**src/rtl/dice_pkg.sv**
```systemverilog
// Shared types and helpers for the N-player dice arbiter.
package dice_pkg;

  localparam int DICE_W = 4;

  typedef enum logic [1:0] {
    IDLE    = 2'd0,
    ROLLING = 2'd1,
    HELD    = 2'd2
  } ch_state_t;

  // Ceiling log2; constant-evaluable so it can size ports and counters.
  function automatic int clog2(input int v);
    int r;
    r = 0;
    while ((1 << r) < v) r = r + 1;
    return r;
  endfunction

endpackage

```
**src/rtl/dice_channel.sv**
```systemverilog
// One player channel: start edge detect, IDLE/ROLLING/HELD FSM,
// roll-length counter and wrapping face counter.
module dice_channel
  import dice_pkg::*;
#(
  parameter int FACES       = 6,
  parameter int ROLL_CYCLES = 1000000
) (
  input  logic              clk,
  input  logic              rst,
  input  logic              start,
  output logic              acc,
  output logic [DICE_W-1:0] dice,
  output logic              rolling,
  output logic              held
);

  localparam int CNT_W = clog2(ROLL_CYCLES + 1);

  ch_state_t         st, st_nx;
  logic [CNT_W-1:0]  cnt, cnt_nx;
  logic [DICE_W-1:0] face_nx;
  logic              start_q;
  logic              rise;

  assign rise    = start & ~start_q;
  // A rise only counts when it actually launches a roll.
  assign acc     = rise & (st != ROLLING);
  assign rolling = (st == ROLLING);
  assign held    = (st == HELD);

  // Next state: launch on edge, otherwise step face and count down the window.
  always_comb begin
    st_nx   = st;
    cnt_nx  = cnt;
    face_nx = dice;
    case (st)
      IDLE, HELD: begin
        if (rise) begin
          st_nx  = ROLLING;
          cnt_nx = CNT_W'(ROLL_CYCLES);
        end
      end
      ROLLING: begin
        face_nx = (dice == DICE_W'(FACES)) ? DICE_W'(1) : dice + DICE_W'(1);
        cnt_nx  = cnt - CNT_W'(1);
        if (cnt == CNT_W'(1)) st_nx = HELD;
      end
      default: st_nx = IDLE;
    endcase
  end

  // State, counters and the edge-detect register.
  always_ff @(posedge clk) begin
    if (rst) begin
      st      <= IDLE;
      cnt     <= '0;
      dice    <= DICE_W'(1);
      start_q <= 1'b0;
    end else begin
      st      <= st_nx;
      cnt     <= cnt_nx;
      dice    <= face_nx;
      start_q <= start;
    end
  end

endmodule

```
**src/rtl/dice_roll_arbiter.sv**
```systemverilog
// N-player dice roller: per-channel dice plus finish arbitration and
// a max-face / lowest-index winner compare stage.
module dice_roll_arbiter
  import dice_pkg::*;
#(
  parameter int N_CH        = 2,
  parameter int FACES       = 6,
  parameter int ROLL_CYCLES = 1000000
) (
  input  logic                     clk,
  input  logic                     rst,
  input  logic [N_CH-1:0]          start,
  input  logic                     finish,
  output logic [DICE_W*N_CH-1:0]   dice,
  output logic [N_CH-1:0]          rolling,
  output logic [N_CH-1:0]          held,
  output logic                     result_valid,
  output logic [clog2(N_CH)-1:0]   winner,
  output logic                     tie,
  output logic [DICE_W-1:0]        max_face,
  output logic                     finish_rej
);

  localparam int WIN_W  = clog2(N_CH);
  localparam int STAGES = 1;

  logic [N_CH-1:0][DICE_W-1:0] dice_a;
  logic [N_CH-1:0]             acc;
  logic                        fin_q, fin_rise, fin_acc;
  logic [STAGES:0]             vld_pipe;
  logic [DICE_W-1:0]           cmp_max;
  logic [WIN_W-1:0]            cmp_win;
  logic [3:0]                  cmp_cnt;

  genvar g;
  generate
    for (g = 0; g < N_CH; g++) begin : g_ch
      dice_channel #(
        .FACES       (FACES),
        .ROLL_CYCLES (ROLL_CYCLES)
      ) u_ch (
        .clk     (clk),
        .rst     (rst),
        .start   (start[g]),
        .acc     (acc[g]),
        .dice    (dice_a[g]),
        .rolling (rolling[g]),
        .held    (held[g])
      );
    end
  endgenerate

  assign dice     = dice_a;
  assign fin_rise = finish & ~fin_q;
  // Launching any roll in the same cycle makes the held values stale, so start wins.
  assign fin_acc  = fin_rise & (&held) & ~(|acc);
  assign vld_pipe[0] = fin_acc;

  // Compare: strict > keeps the lowest index on equal faces; second pass counts ties.
  always_comb begin
    cmp_max = '0;
    cmp_win = '0;
    cmp_cnt = '0;
    for (int i = 0; i < N_CH; i++) begin
      if (dice_a[i] > cmp_max) begin
        cmp_max = dice_a[i];
        cmp_win = WIN_W'(i);
      end
    end
    for (int i = 0; i < N_CH; i++) begin
      if (dice_a[i] == cmp_max) cmp_cnt = cmp_cnt + 4'd1;
    end
  end

  // Finish edge detect, accept pipeline and result registers.
  always_ff @(posedge clk) begin
    if (rst) begin
      fin_q                <= 1'b0;
      vld_pipe[STAGES:1]   <= '0;
      result_valid         <= 1'b0;
      winner               <= '0;
      tie                  <= 1'b0;
      max_face             <= '0;
      finish_rej           <= 1'b0;
    end else begin
      fin_q              <= finish;
      vld_pipe[STAGES:1] <= vld_pipe[STAGES-1:0];
      finish_rej         <= fin_rise & ~fin_acc;
      // Dice are still frozen one cycle after acceptance, so compare them now.
      if (vld_pipe[STAGES]) begin
        winner   <= cmp_win;
        tie      <= (cmp_cnt > 4'd1);
        max_face <= cmp_max;
      end
      if (|acc)                  result_valid <= 1'b0;
      else if (vld_pipe[STAGES]) result_valid <= 1'b1;
    end
  end

endmodule

```
**config.mk**
```make
export PLATFORM = asap7
export DESIGN_NAME = dice_roll_arbiter
export DESIGN_NICKNAME = d
export VERILOG_FILES = /design/src/rtl/dice_pkg.sv /design/src/rtl/dice_channel.sv /design/src/rtl/dice_roll_arbiter.sv
export SDC_FILE = /design/constraint.sdc
export NUM_CORES = 1
export LEC_CHECK = 0
export BUFFER_PORTS_ARGS = -buffer_cell BUFx2_ASAP7_75t_R
export CORE_UTILIZATION = 45
export CORNER = BC
export DETAILED_ROUTE_END_ITERATION = 16
export SETUP_SLACK_MARGIN = 15.0
export SYNTH_ARGS = -nofsm -noshare
export SYNTH_HDL_FRONTEND = slang
export SYNTH_HIERARCHICAL = 1
export SYNTH_MINIMUM_KEEP_SIZE = 0
export SYNTH_SLANG_ARGS = --single-unit
```
**constraint.sdc**
```tcl
# times in ps, capacitances in fF
create_clock -name clk -period 345 [get_ports clk]
set_clock_uncertainty 15 [all_clocks]
set_input_delay 34.5 -clock clk [delete_from_list [all_inputs] [get_ports clk]]
set_output_delay 34.5 -clock clk [all_outputs]
set_load 1 [all_outputs]
```
### After elaboration in Yosys (flattened, before gate mapping)

Index checks and enable logic that the tools add are counted.

| storage, ports and cells | value |
|---|---|
| output and inout bits | 20 |
| register bits after elaboration | 64 |
| logic and storage cells | 82 |

| cells by class | value |
|---|---|
| magnitude comparators | 3 |
| $add $sub $neg | 5 |
| eq/ne operators | 16 |
| reduce and logical (&&, ||, !) cells | 13 |
| multiplexer cells | 17 |
| bitwise gates (word level) | 13 |

Operators by type and width:

| kind | count |
|---|---|
| $pmux 20 s2 | 2 |
| $eq 20x1->1 const B | 2 |
| $mux 20 | 2 |
| $sub 20x1->20 const B | 2 |
| $mux 4 | 5 |
| $add 4x1->4 const B | 3 |
| $reduce_and 2->1 | 5 |
| $and 1x1->1 | 8 |
| $eq 4x3->1 const B | 2 |
| $eq 4x4->1 | 2 |
| $gt 4x1->1 const B | 2 |
| $mux 2 | 4 |
| $ne 2x1->1 const B | 4 |
| $pmux 2 s2 | 2 |
| $reduce_or 2->1 | 3 |
| $not 1->1 | 5 |
| $eq 2x1->1 const B | 2 |
| $eq 2x2->1 const B | 2 |
| $gt 4x4->1 | 1 |
| $logic_not 2->1 | 2 |
| $ne 2x2->1 const B | 2 |
| $reduce_bool 2->1 | 2 |
| $reduce_or 3->1 | 1 |
| $mux 1 | 2 |

### Logic depth before layout (Yosys ltp)

Gate-level depths: netlist of the first run.

| logic depth | value |
|---|---|
| word-level depth | 9 |
| gate-level depth with buffers | 7 |
| depth with buffers taken out | 6 |

### Hierarchy

The synthesis of the first run kept the hierarchy.

Modules (own cells, without submodules):

| module | sequential area each (um^2) | cells each | area an instance (um^2) | times used |
|---|---|---|---|---|
| dice_channel | 7.873 | 170 | 23.459 | 2 |
| dice_roll_arbiter | 2.916 | 64 | 7.727 | 1 |

### Worst setup path after synthesis of the first run

Ideal clock, no wire load.

| path | value |
|---|---|
| kind | reg-to-reg |
| start point | reg g_ch[0].u_ch.dice[3] |
| end point | reg max_face[0] |
| arrival | 177.8 ps |
| setup slack | 142.2 ps |
| required time | 319.9 ps |
| cell stages (with the launch flop) | 7 |
| buffers on the path | 0 |
| path through | DFFHQNx1 -> INVx1 -> XNOR2x1 -> AND2x4 -> OA211x2 -> OR4x1 -> OA211x2 |

| on the way | value |
|---|---|
| cells in the longest elaborated chain, start to end | 4 |

Ends and longest elaborated chain:

| what | RTL line | text |
|---|---|---|
| start, declared | dice_channel.sv:13 | `output logic [DICE_W-1:0] dice,` |
| start signal, assigned | dice_channel.sv:63 | `dice <= face_nx;` |
| $gt 4x1->1 | dice_roll_arbiter.sv:65 | `if (dice_a[i] > cmp_max) begin` |
| $mux 4 (*) | dice_roll_arbiter.sv:65 |  |
| $gt 4x4->1 | dice_roll_arbiter.sv:65 |  |
| $mux 4 (*) | dice_roll_arbiter.sv:65 |  |
| end signal, assigned | dice_roll_arbiter.sv:93 | `max_face <= cmp_max;` |
| end, declared | dice_roll_arbiter.sv:20 | `output logic [DICE_W-1:0] max_face,` |

Mark *: on every way between the ends. The rest lies on a longest branch, timed or not.
A chain may end at the register's enable or synchronous reset.

### Final worst setup path of the first run

| path | value |
|---|---|
| start point | reg g_ch[1].u_ch.st[0] |
| end point | out rolling[1] |

| on the way | value |
|---|---|
| cells in the longest elaborated chain, start to end | 1 |

Ends and longest elaborated chain:

| what | RTL line | text |
|---|---|---|
| start, declared | dice_channel.sv:20 | `ch_state_t st, st_nx;` |
| start signal, assigned | dice_channel.sv:61 | `st <= st_nx;` |
| $eq 2x1->1 | dice_channel.sv:29 | `assign rolling = (st == ROLLING);` |
| end, declared | dice_roll_arbiter.sv:15 | `output logic [N_CH-1:0] rolling,` |

No other way between the ends.

==> results of run 1 <==
## cell type report
| class | count | area (um2) |
|---|---|---|
| clock inverters | 1 | 0.0729 |
| multi-input cells | 277 | 31.9 |
| clock buffers | 15 | 1.84 |
| fillers | 608 | 59.4 |
| repair buffers | 30 | 2.20 |
| flip-flops and latches | 64 | 18.7 |
| inverters | 44 | 1.98 |
| well taps | 80 | 2.33 |
## worst max-delay path: cells and delay by family (launching register included)
kind	cells	cell delay, ps
buffers and inverters	3	56
DFF	1	59
and+or+nand+nor	1	28
## metrics by stage
step	hold slack, ps	instance area [um2]
2_1_floorplan	15.9	54.6
3_3_place_gp	20.3	56.7
3_5_place_dp	20.6	56.7
4_1_cts	0.714	59.0
5_1_grt	0.580	59.0
6_report	2.13	59.0
## report_power, final
part / internal [mW] / switching (mW) / leakage [nW]
sequential: 0.314 / 0.0309 / 10.4
clock: 0.133 / 0.102 / 1.55
combinational: 0.111 / 0.125 / 25.1
## sequential cells by signal, summed over array words and instances, names as in the netlist
| register | cells |
|---|---|
| fin_q | 1 |
| result_valid | 1 |
| g_ch.u_ch/dice | 8 |
| finish_rej | 1 |
| g_ch.u_ch/cnt | 40 |
| g_ch.u_ch/st | 4 |
| max_face | 4 |
| winner | 1 |
| g_ch.u_ch/start_q | 2 |
| tie | 1 |
| vld_pipe | 1 |
## cells by family after synthesis
group	count (synthesis)	synth area share [%]
AOI/OAI and AO/OA	93	22.9
xor gates and xnor gates	8	2.40
adders and majority gates	1	0.240
buffers and inverters	63	7.42
DFF	64	34.2
and+or+nand+nor	175	32.9
## path summary, 6_finish.rpt
kind	start	to	slack [ps]	cells past startpoint
max	g_ch[1].u_ch/st[0]	rolling[1]	105	4
min	rst	g_ch[0].u_ch/cnt[2]	2	3
max reg2reg	g_ch[0].u_ch/cnt[4]	g_ch[0].u_ch/cnt[13]	141	4
min reg2reg	fin_q	finish_rej	19	1
## synth_stat cells, types with 4 or more instances
cell	instances
INVx1_ASAP7_75t_R	40
OA211x2_ASAP7_75t_R	14
AND3x1_ASAP7_75t_R	22
NAND3x1_ASAP7_75t_R	10
XNOR2x2_ASAP7_75t_R	6
AND5x1_ASAP7_75t_R	18
AND2x2_ASAP7_75t_R	31
OR5x1_ASAP7_75t_R	6
AND4x1_ASAP7_75t_R	17
NOR2x1_ASAP7_75t_R	6
OA21x2_ASAP7_75t_R	28
AO21x1_ASAP7_75t_R	7
OR3x1_ASAP7_75t_R	16
OA31x2_ASAP7_75t_R	6
BUFx6f_ASAP7_75t_R	8
DFFHQNx1_ASAP7_75t_R	64
AOI211x1_ASAP7_75t_R	22
NAND2x1_ASAP7_75t_R	30
AOI21x1_ASAP7_75t_R	9
INVx2_ASAP7_75t_R	4
BUFx2_ASAP7_75t_R	8
## layer usage
metal | up-vias | wire length (um) | GRT usage (%)
M1 | 1512 | - | -
M2 | 2095 | 461 | 19.4
M3 | 131 | 451 | 13.5
M4 | 18 | 61 | 1.56
M5 | 0 | 16 | 2.27
M6 | 0 | 0 | 0
M7 | - | 0 | 0
==> results_tabular.tex, run 1 <==
\begin{tabular}{lr}
\hline
Metric & Value \\
\hline
\multicolumn{2}{l}{\textbf{Timing}} \\
Slew HR & 73.4\% \\
Final-report max-slew violation count & 0 \\
Final setup TNS & 0 ps \\
Transition time at the pin with the least slew margin & 85.0 ps \\
\# setup viols final & 0 \\
Post-route setup slack & 105 ps \\
Final Hold Fails & 0 \\
F\_max & 4170 MHz \\
RSZ-0062 raised after global routing & false \\
Fraction of the cycle the final worst path needs & 69.6\% \\
Time the final worst path needs with I/O delays and setup & 240 ps \\
\multicolumn{2}{l}{\textbf{Yosys}} \\
Synthesized area & 54.6 um2 \\
Post-synthesis cell count & 404 \\
Number of nets in the synthesized netlist & 409 \\
Seq cells post-synth & 64 \\
Mean area per synthesized cell & 0.135 um2 \\
Netlist cell types & 36 \\
Post-synth ARST share & 0\% \\
Top flip-flop cell by instance count after synthesis & DFFHQNx1\_ASAP7\_75t\_R \\
Cells taking the most area after synthesis & DFFHQNx1\_ASAP7\_75t\_R, AOI211x1\_ASAP7\_75t\_R, OA21x2\_ASAP7\_75t\_R \\
Number of warning messages in the yosys log & 34 \\
Sequential element share of the synthesized area & 34.2\% \\
Area leader, netlist & DFFHQNx1\_ASAP7\_75t\_R \\
Top cell type's share of synthesized area & 34.2\% \\
\multicolumn{2}{l}{\textbf{Critical path}} \\
Delay contributed by the slowest stage of the critical path & 59 ps \\
Sort of element at the start of the critical path & flop \\
Cell at the slowest stage of the critical path & DFFHQNx1\_ASAP7\_75t\_R \\
Crit path DAT & 191 ps \\
Kind of capture point of the worst setup path & output pin \\
Worst endpoint required time & 296 ps \\
Worst-path cell chain & INVx2 -> NAND2x1 -> INVx2 -> BUFx2 \\
Largest fanout on the critical path & 12 \\
Startpoint-to-endpoint class of the critical path & reg -> out \\
Crit path top cell by count & INVx2\_ASAP7\_75t\_R \\
\multicolumn{2}{l}{\textbf{GRT}} \\
Number of global-route vias before repair & 3453 \\
Global-route wire length before repair & 1.65 mm \\
Combined global-route utilization of all metal layers & 7.50\% \\
Pin count of the biggest net entering global routing & 21 \\
Total gr overflow & 0 \\
\multicolumn{2}{l}{\textbf{Cells and area}} \\
Non-filler cells in the finished layout & 511 \\
Utilization after layout & 49.9\% \\
Most frequent standard cell in the layout excluding fill and tap cells & DFFHQNx1\_ASAP7\_75t\_R \\
Commonest non-fill, non-tap cells in the layout & DFFHQNx1\_ASAP7\_75t\_R, INVx1\_ASAP7\_75t\_R, BUFx2\_ASAP7\_75t\_R, AND2x2\_ASAP7\_75t\_R, NAND2x1\_ASAP7\_75t\_R \\
Fraction of final layout cells sized beyond drive strength 1 & 36.2\% \\
Nets@finish & 431 \\
Synth-to-Final Area Change & 8.00\% \\
Inserted Diodes & 0 \\
\multicolumn{2}{l}{\textbf{Clock tree}} \\
Postcts setup bufs & 0 \\
Buffers from clock root to sink, at most & 2 \\
Clock net sink count & 64 \\
Clock latency reported for the late side of the worst-skew pair & 46 ps \\
Clk slew on worst S/H paths & 16 ps \\
H-tree lvl count & 3 \\
Root buffer cell & BUFx4\_ASAP7\_75t\_R \\
Resize count post-CTS & 0 \\
TritonCTS clock tree & done \\
TritonCTS Buffers & 9 \\
Number of buffers inserted for hold repair after clock tree synthesis & 5 \\
\multicolumn{2}{l}{\textbf{Floorplan}} \\
Core outline area & 118 um2 \\
Vertical die dimension & 13.0 um \\
Horizontal die dimension & 13.0 um \\
IO Count & 25 \\
Initial cell density of the core & 46.2\% \\
DIE AREA & 169 um2 \\
Placement row count & 40 \\
\multicolumn{2}{l}{\textbf{Pwr}} \\
Overall power & 816 uW \\
Power density normalized to cell area & 13800 nW/um2 \\
Static leakage & 37.1 nW \\
Maximum vdd ir drop & 5420 uV \\
\multicolumn{2}{l}{\textbf{Drt}} \\
Iteration-0 DRC count of the detailed router & 59 \\
Total wirelength of the detailed-routed design & 992 um \\
Via-per-instance ratio & 7.35 \\
Vias & 3756 \\
Number of iterations in the first detailed-routing pass & 3 \\
Drt drc & 0 \\
Antenna Violating Nets Remaining & 0 \\
DR WL/cell & 1.94 um \\
\multicolumn{2}{l}{\textbf{Placed design}} \\
Port Buf Inserts & 24 \\
Final GP Congestion & 0.531 \\
\# placed instances & 490 \\
Post-detailed-placement half-perimeter wirelength & 710 um \\
Setup Slack @ Placement & 136 ps \\
\multicolumn{2}{l}{\textbf{Status}} \\
Outcome & finished, final reports clean \\
\multicolumn{2}{l}{\textbf{Hold path}} \\
Class of the tightest hold or removal check & in -> reg \\
\multicolumn{2}{l}{\textbf{Job}} \\
Max capacitance violation total & 0 \\
\hline
\end{tabular}
Note: power is estimated with default switching activity, not from simulation.
==> run 2: changes to the inputs <==
--- a/config.mk
+++ b/config.mk
@@ -9,6 +9,7 @@
 export CORE_UTILIZATION = 45
 export CORNER = BC
 export DETAILED_ROUTE_END_ITERATION = 16
+export PLACE_DENSITY = 0.66
 export SETUP_SLACK_MARGIN = 15.0
 export SYNTH_ARGS = -nofsm -noshare
 export SYNTH_HDL_FRONTEND = slang
==> constraint.sdc (replaced) <==
# times in ps, capacitances in fF
create_clock -name clk -period 208 [get_ports clk]
set_clock_uncertainty 15 [all_clocks]
set_input_delay 20.8 -clock clk [delete_from_list [all_inputs] [get_ports clk]]
set_output_delay 20.8 -clock clk [all_outputs]
set_load 1 [all_outputs]
==> run 2 against run 1 <==
  * Non-clock buffer count rose by 44
  * Critical path type unchanged
  * Final cell count grew 8.6%
  * Sequential power increased by 62%
  * Clock power up 140%
  * Final area is 9.0% higher
  * Largest power group unchanged
  * Wire length is 5.0% higher
==> results_tabular.tex, run 2 (synthesis gave the netlist of run 1 again) <==
\begin{tabular}{lr}
\hline
Metric & Value \\
\hline
\multicolumn{2}{l}{\textbf{Status}} \\
Outcome & finished, final reports clean \\
\multicolumn{2}{l}{\textbf{Pwr}} \\
Combinational share of power & 29.0\% \\
Static leakage & 43.6 nW \\
Overall power & 1.57 mW \\
Power spent charging and discharging nets & 455 uW \\
Share of total power consumed by net switching & 28.9\% \\
Clock power frac & 35.5\% \\
Power density normalized to cell area & 24400 nW/um2 \\
Maximum vdd ir drop & 12400 uV \\
Internal Dissipation & 1.12 mW \\
Proportion of power drawn by flip-flops and latches & 35.5\% \\
\multicolumn{2}{l}{\textbf{Drt}} \\
Via-per-instance ratio & 7.10 \\
Routed length on M2 & 409 um \\
Amount of wire on M4 after detailed routing & 83 um \\
Drt drc & 0 \\
Total wirelength of the detailed-routed design & 1.04 mm \\
Antenna Violating Nets Remaining & 0 \\
Iteration-0 DRC count of the detailed router & 52 \\
Number of iterations in the first detailed-routing pass & 3 \\
Vias & 3938 \\
M3 layer wire length in the routed design & 537 um \\
DR WL/cell & 1.88 um \\
\multicolumn{2}{l}{\textbf{Critical path}} \\
Kind of capture point of the worst setup path & output pin \\
Worst endpoint required time & 172 ps \\
Slack of the worst reg-to-reg path & 20 ps \\
Crit path DAT & 153 ps \\
Path depth of the worst reg2reg path & 4 \\
Sort of element at the start of the critical path & flop \\
Startpoint-to-endpoint class of the critical path & reg -> out \\
Largest fanout on the critical path & 12 \\
Crit Reg-Reg Endpoint & g\_ch[1].u\_ch/cnt[12] \\
Launching point of the worst reg2reg path & g\_ch[1].u\_ch/cnt[7] \\
\multicolumn{2}{l}{\textbf{Timing}} \\
Final Hold Fails & 0 \\
Final-report max-slew violation count & 0 \\
Fraction of the cycle the final worst path needs & 90.6\% \\
Transition time at the pin with the least slew margin & 82.8 ps \\
Slew HR & 74.1\% \\
RSZ-0062 raised after global routing & true \\
Time the final worst path needs with I/O delays and setup & 189 ps \\
Final setup TNS & 0 ps \\
F\_max & 5300 MHz \\
\# setup viols final & 0 \\
\multicolumn{2}{l}{\textbf{Cells and area}} \\
Largest register by flop count & g\_ch.u\_ch/cnt \\
Synth-to-Final Area Change & 17.8\% \\
Fraction of final layout cells sized beyond drive strength 1 & 43.6\% \\
Nets@finish & 475 \\
Inserted Diodes & 0 \\
Commonest non-fill, non-tap cells in the layout & DFFHQNx1\_ASAP7\_75t\_R, INVx1\_ASAP7\_75t\_R, BUFx3\_ASAP7\_75t\_R, BUFx2\_ASAP7\_75t\_R, AND2x2\_ASAP7\_75t\_R \\
Most frequent standard cell in the layout excluding fill and tap cells & DFFHQNx1\_ASAP7\_75t\_R \\
Utilization after layout & 54.4\% \\
Number of flip-flops under the largest register name & 40 \\
Non-filler cells in the finished layout & 555 \\
Largest registers & g\_ch.u\_ch/cnt (40), g\_ch.u\_ch/dice (8) \\
\multicolumn{2}{l}{\textbf{GRT}} \\
Combined global-route utilization of all metal layers & 7.78\% \\
M2 Usage GRT & 16.8\% \\
M3 Resource Use GR & 16.6\% \\
Total gr overflow & 0 \\
Global-route wire length before repair & 1.69 mm \\
GR Util M4 & 3.13\% \\
Layer with the highest usage after global routing & M2 \\
Number of global-route vias before repair & 3703 \\
Pin count of the biggest net entering global routing & 18 \\
\multicolumn{2}{l}{\textbf{Placed design}} \\
Post-detailed-placement half-perimeter wirelength & 741 um \\
Final GP Congestion & 0.533 \\
Port Buf Inserts & 24 \\
\# placed instances & 524 \\
\multicolumn{2}{l}{\textbf{Hold path}} \\
Min-Delay Path Depth & 4 \\
Origin of the worst min-delay path & start[1] \\
Class of the tightest hold or removal check & in -> reg \\
Hold Crit Endpoint & g\_ch[1].u\_ch/start\_q \\
\multicolumn{2}{l}{\textbf{Clock tree}} \\
TritonCTS Buffers & 9 \\
Clk slew on worst S/H paths & 18 ps \\
Clock net sink count & 64 \\
TritonCTS clock tree & done \\
Buffers from clock root to sink, at most & 2 \\
H-tree lvl count & 3 \\
Clock latency reported for the late side of the worst-skew pair & 47 ps \\
Root buffer cell & BUFx4\_ASAP7\_75t\_R \\
\multicolumn{2}{l}{\textbf{Floorplan}} \\
DIE AREA & 169 um2 \\
IO Count & 25 \\
Core outline area & 118 um2 \\
Horizontal die dimension & 13.0 um \\
Vertical die dimension & 13.0 um \\
Initial cell density of the core & 46.2\% \\
Placement row count & 40 \\
\multicolumn{2}{l}{\textbf{Job}} \\
Max capacitance violation total & 0 \\
\hline
\end{tabular}
[run 2: cell count changes in the layout (fill, tap and decap cells not counted), sizes merged]
cell,delta
BUF,+45
INV,-1
[run 2: per-layer routing]
metal  vias up  part of all wire, %
M7           -                    0
M6           0                    0
M5           0                  1.1
M4          21                  8.0
M3         180                   52
M2        2137                   39
M1        1600                    -
[run 2: layout make-up]
cell class                      count  area (um2)
Multi-Input combinational cell    277        32.0
Fill cell                         615        54.0
Inverter                           44        2.08
Clock buffer                       16        2.89
Timing Repair Buffer               74        6.31
Tap cell                           80        2.33
Sequential cell                    64        18.7
[run 2: timing repair]
| action | in CTS | in global routing |
|---|---|---|
| hold buffers | 9 | 0 |
| setup buffers | 4 | 2 |
| gates resized for setup | 7 | 6 |
| hold endpoints to repair | 15 | 0 |
| endpoints found under the setup margin | 2 | 4 |
[run 2: how the worst max path moves through the flow]
stage | start | to | slack (ps) | depth (start not counted)
6_report | g_ch[0].u_ch/st[1] | rolling[0] | 19 | 4
5_1_grt | g_ch[0].u_ch/st[1] | rolling[0] | 14 | 4
4_1_cts | g_ch[0].u_ch/st[0] | g_ch[0].u_ch/cnt[17] | 18 | 5
3_5_place_dp | g_ch[1].u_ch/st[0] | g_ch[1].u_ch/cnt[12] | 16 | 4
3_3_place_gp | g_ch[1].u_ch/st[0] | g_ch[1].u_ch/cnt[12] | 19 | 4
2_1_floorplan | g_ch[0].u_ch/dice[3] | max_face[0] | 15 | 6
[run 2: per-stage QoR]
stage | worst slack, ps | cell area (um2) | hold WS, ps
final | 19.5 | 64.4 | 1.43
after global routing | 14.0 | 64.4 | 1.04
after CTS | 17.8 | 64.0 | 1.02
after detailed placement | 16.0 | 59.8 | 20.7
after global placement | 18.5 | 59.8 | 19.8
after floorplan | 15.0 | 54.7 | 2.18
[run 2: critical path: stages, from the launching register on]
cell                  delay (ps)
DFFHQNx1_ASAP7_75t_R          41
BUFx4f_ASAP7_75t_R            23
NAND2x2_ASAP7_75t_R           15
INVx2_ASAP7_75t_R              9
BUFx2_ASAP7_75t_R             15
[run 2: power groups by stage]
stage | combinational, mW | clock, mW | sequential, mW
global placement | 0.436 | 0 | 0.574
floorplan | 0.381 | 0 | 0.579
CTS | 0.452 | 0.564 | 0.558
global route | 0.477 | 0.577 | 0.561
detailed placement | 0.439 | 0 | 0.574
finish | 0.457 | 0.558 | 0.559
==> run 3: changes to the inputs <==
--- a/config.mk
+++ b/config.mk
@@ -6,10 +6,12 @@
 export NUM_CORES = 1
 export LEC_CHECK = 0
 export BUFFER_PORTS_ARGS = -buffer_cell BUFx2_ASAP7_75t_R
+export CELL_PAD_IN_SITES_DETAIL_PLACEMENT = 0
+export CELL_PAD_IN_SITES_GLOBAL_PLACEMENT = 1
 export CORE_UTILIZATION = 45
 export CORNER = BC
 export DETAILED_ROUTE_END_ITERATION = 16
-export PLACE_DENSITY = 0.66
+export PLACE_DENSITY_LB_ADDON = 0.1
 export SETUP_SLACK_MARGIN = 15.0
 export SYNTH_ARGS = -nofsm -noshare
 export SYNTH_HDL_FRONTEND = slang
==> run 3 against run 2 <==
  * Global-route usage grew 0.34 points
  * Die area unchanged
  * Wire length grew 2.1%
  * Total power is 16% lower
  * Critical endpoint is now max_face[0]
  * Final area fell by 1.7%
  * Register-to-register slack about the same
  * Largest cell class unchanged
  * Clock power decreased by 44%
  * First-iteration DRC count rose by 79%
  * Critical path type is now reg -> reg
==> results_tabular.tex, run 3 (synthesis gave the netlist of run 1 again) <==
\begin{tabular}{lr}
\hline
Metric & Value \\
\hline
\multicolumn{2}{l}{\textbf{Clock tree}} \\
TritonCTS Buffers & 9 \\
Clock net sink count & 64 \\
TritonCTS clock tree & done \\
Clk slew on worst S/H paths & 16 ps \\
Root buffer cell & BUFx4\_ASAP7\_75t\_R \\
Buffers from clock root to sink, at most & 2 \\
Clock latency reported for the late side of the worst-skew pair & 46 ps \\
H-tree lvl count & 3 \\
\multicolumn{2}{l}{\textbf{Critical path}} \\
Delay contributed by the slowest stage of the critical path & 43 ps \\
Crit path top cell by count & OA211x2\_ASAP7\_75t\_R \\
Crit path DAT & 216 ps \\
Cell at the slowest stage of the critical path & DFFHQNx1\_ASAP7\_75t\_R \\
Kind of capture point of the worst setup path & flop \\
Worst-path cell chain & INVx2 -> XNOR2x1 -> AND2x4 -> OA211x2 -> OR4x1 -> OA211x2 \\
Sort of element at the start of the critical path & flop \\
Largest fanout on the critical path & 7 \\
Worst endpoint required time & 237 ps \\
Startpoint-to-endpoint class of the critical path & reg -> reg \\
\multicolumn{2}{l}{\textbf{Cells and area}} \\
Synth-to-Final Area Change & 15.7\% \\
Commonest non-fill, non-tap cells in the layout & DFFHQNx1\_ASAP7\_75t\_R, BUFx3\_ASAP7\_75t\_R, INVx1\_ASAP7\_75t\_R, BUFx2\_ASAP7\_75t\_R, AND2x2\_ASAP7\_75t\_R \\
Largest register by flop count & g\_ch.u\_ch/cnt \\
Inserted Diodes & 0 \\
Nets@finish & 481 \\
Fraction of final layout cells sized beyond drive strength 1 & 44.1\% \\
Non-filler cells in the finished layout & 559 \\
Most frequent standard cell in the layout excluding fill and tap cells & DFFHQNx1\_ASAP7\_75t\_R \\
Largest registers & g\_ch.u\_ch/cnt (40), g\_ch.u\_ch/dice (8) \\
Number of flip-flops under the largest register name & 40 \\
\multicolumn{2}{l}{\textbf{Floorplan}} \\
DIE AREA & 169 um2 \\
Horizontal die dimension & 13.0 um \\
Vertical die dimension & 13.0 um \\
Core outline area & 118 um2 \\
Placement row count & 40 \\
Initial cell density of the core & 46.2\% \\
IO Count & 25 \\
\multicolumn{2}{l}{\textbf{Placed design}} \\
Final GP Congestion & 0.533 \\
Port Buf Inserts & 24 \\
Post-detailed-placement half-perimeter wirelength & 754 um \\
Setup Slack @ Placement & 12.6 ps \\
\# placed instances & 528 \\
\multicolumn{2}{l}{\textbf{GRT}} \\
Number of global-route vias before repair & 3734 \\
Global-route wire length before repair & 1.76 mm \\
Total gr overflow & 0 \\
Combined global-route utilization of all metal layers & 8.11\% \\
Pin count of the biggest net entering global routing & 20 \\
\multicolumn{2}{l}{\textbf{Timing}} \\
Final setup TNS & 0 ps \\
\# setup viols final & 0 \\
Final Hold Fails & 0 \\
Time the final worst path needs with I/O delays and setup & 187 ps \\
Post-route setup slack & 20.9 ps \\
Final-report max-slew violation count & 0 \\
Transition time at the pin with the least slew margin & 88.4 ps \\
RSZ-0062 raised after global routing & false \\
Fraction of the cycle the final worst path needs & 89.9\% \\
F\_max & 5350 MHz \\
Slew HR & 72.4\% \\
\multicolumn{2}{l}{\textbf{Drt}} \\
Total wirelength of the detailed-routed design & 1.06 mm \\
Iteration-0 DRC count of the detailed router & 93 \\
Antenna Violating Nets Remaining & 0 \\
DR WL/cell & 1.90 um \\
Number of iterations in the first detailed-routing pass & 2 \\
M3 layer wire length in the routed design & 498 um \\
Amount of wire on M4 after detailed routing & 62 um \\
Vias & 3965 \\
Routed length on M2 & 481 um \\
Via-per-instance ratio & 7.09 \\
Drt drc & 0 \\
\multicolumn{2}{l}{\textbf{Pwr}} \\
Power density normalized to cell area & 21000 nW/um2 \\
Static leakage & 42.6 nW \\
Maximum vdd ir drop & 8250 uV \\
\multicolumn{2}{l}{\textbf{Job}} \\
Max capacitance violation total & 0 \\
\multicolumn{2}{l}{\textbf{Status}} \\
Outcome & finished, final reports clean \\
\multicolumn{2}{l}{\textbf{Hold path}} \\
Class of the tightest hold or removal check & in -> reg \\
\hline
\end{tabular}
[run 3: cell count changes in the layout (fill, tap and decap cells not counted), sizes merged]
cell	delta
BUF	+4
[run 3: final cells by class]
cell class                 count  area (um2)
clock buffer                  14        1.41
multi-input combinational    277        32.1
fill                         647        55.2
timing repair buffer          80        6.69
inverter                      44        2.06
sequential                    64        18.7
tap                           80        2.33
[run 3: report_power, final]
| part | internal (mW) | switching (mW) | leakage, nW |
|---|---|---|---|
| clock network | 0.150 | 0.160 | 1.03 |
| logic | 0.223 | 0.236 | 31.1 |
| registers | 0.521 | 0.0366 | 10.4 |
| total | 0.893 | 0.433 | 42.6 |
[run 3: repair_timing]
action                                 4_1_cts  5_1_grt
hold buffers                                 9        0
endpoints found under the hold margin       12        0
setup buffers                                2        6
setup endpoints to repair                    3        6
gates resized for setup                      5        1
[run 3: critical path, delay by kind of cell, from the launching register on]
kind,cells,cell delay [ps]
DFF,1,43
xor gates and xnor gates,1,18
AOI/OAI and AO/OA,2,55
buffers and inverters,1,15
and+or+nand+nor,2,38
[run 3: per-layer routing]
layer / up-vias / track usage [%] / share of wire [%]
M6: 0 / 0 / 0
M7: - / 0 / 0
M2: 2201 / 19.9 / 45
M3: 131 / 15.4 / 47
M4: 22 / 2.01 / 5.8
M1: 1611 / - / -
M5: 0 / 2.40 / 2.0
[run 3: metrics by stage]
step	total power, mW	hold WS (ps)	instance area, um2	util (%)
after floorplan	0.960	2.18	54.7	-
after global placement	1.01	19.7	60.2	50.8
after detailed placement	1.02	20.2	60.2	50.8
after CTS	1.32	1.32	62.6	52.9
after global routing	1.37	0.817	63.2	53.4
final	1.33	2.51	63.2	53.4
[run 3: worst paths after layout]
check / start / to / slack [ps] / depth (start not counted)
worst max-delay path: g_ch[0].u_ch/dice[2] / max_face[0] / 21 / 6
worst min-delay path: rst / g_ch[1].u_ch/cnt[19] / 3 / 4
worst max register to register: g_ch[0].u_ch/dice[2] / max_face[0] / 21 / 6
worst min register to register: fin_q / finish_rej / 21 / 1
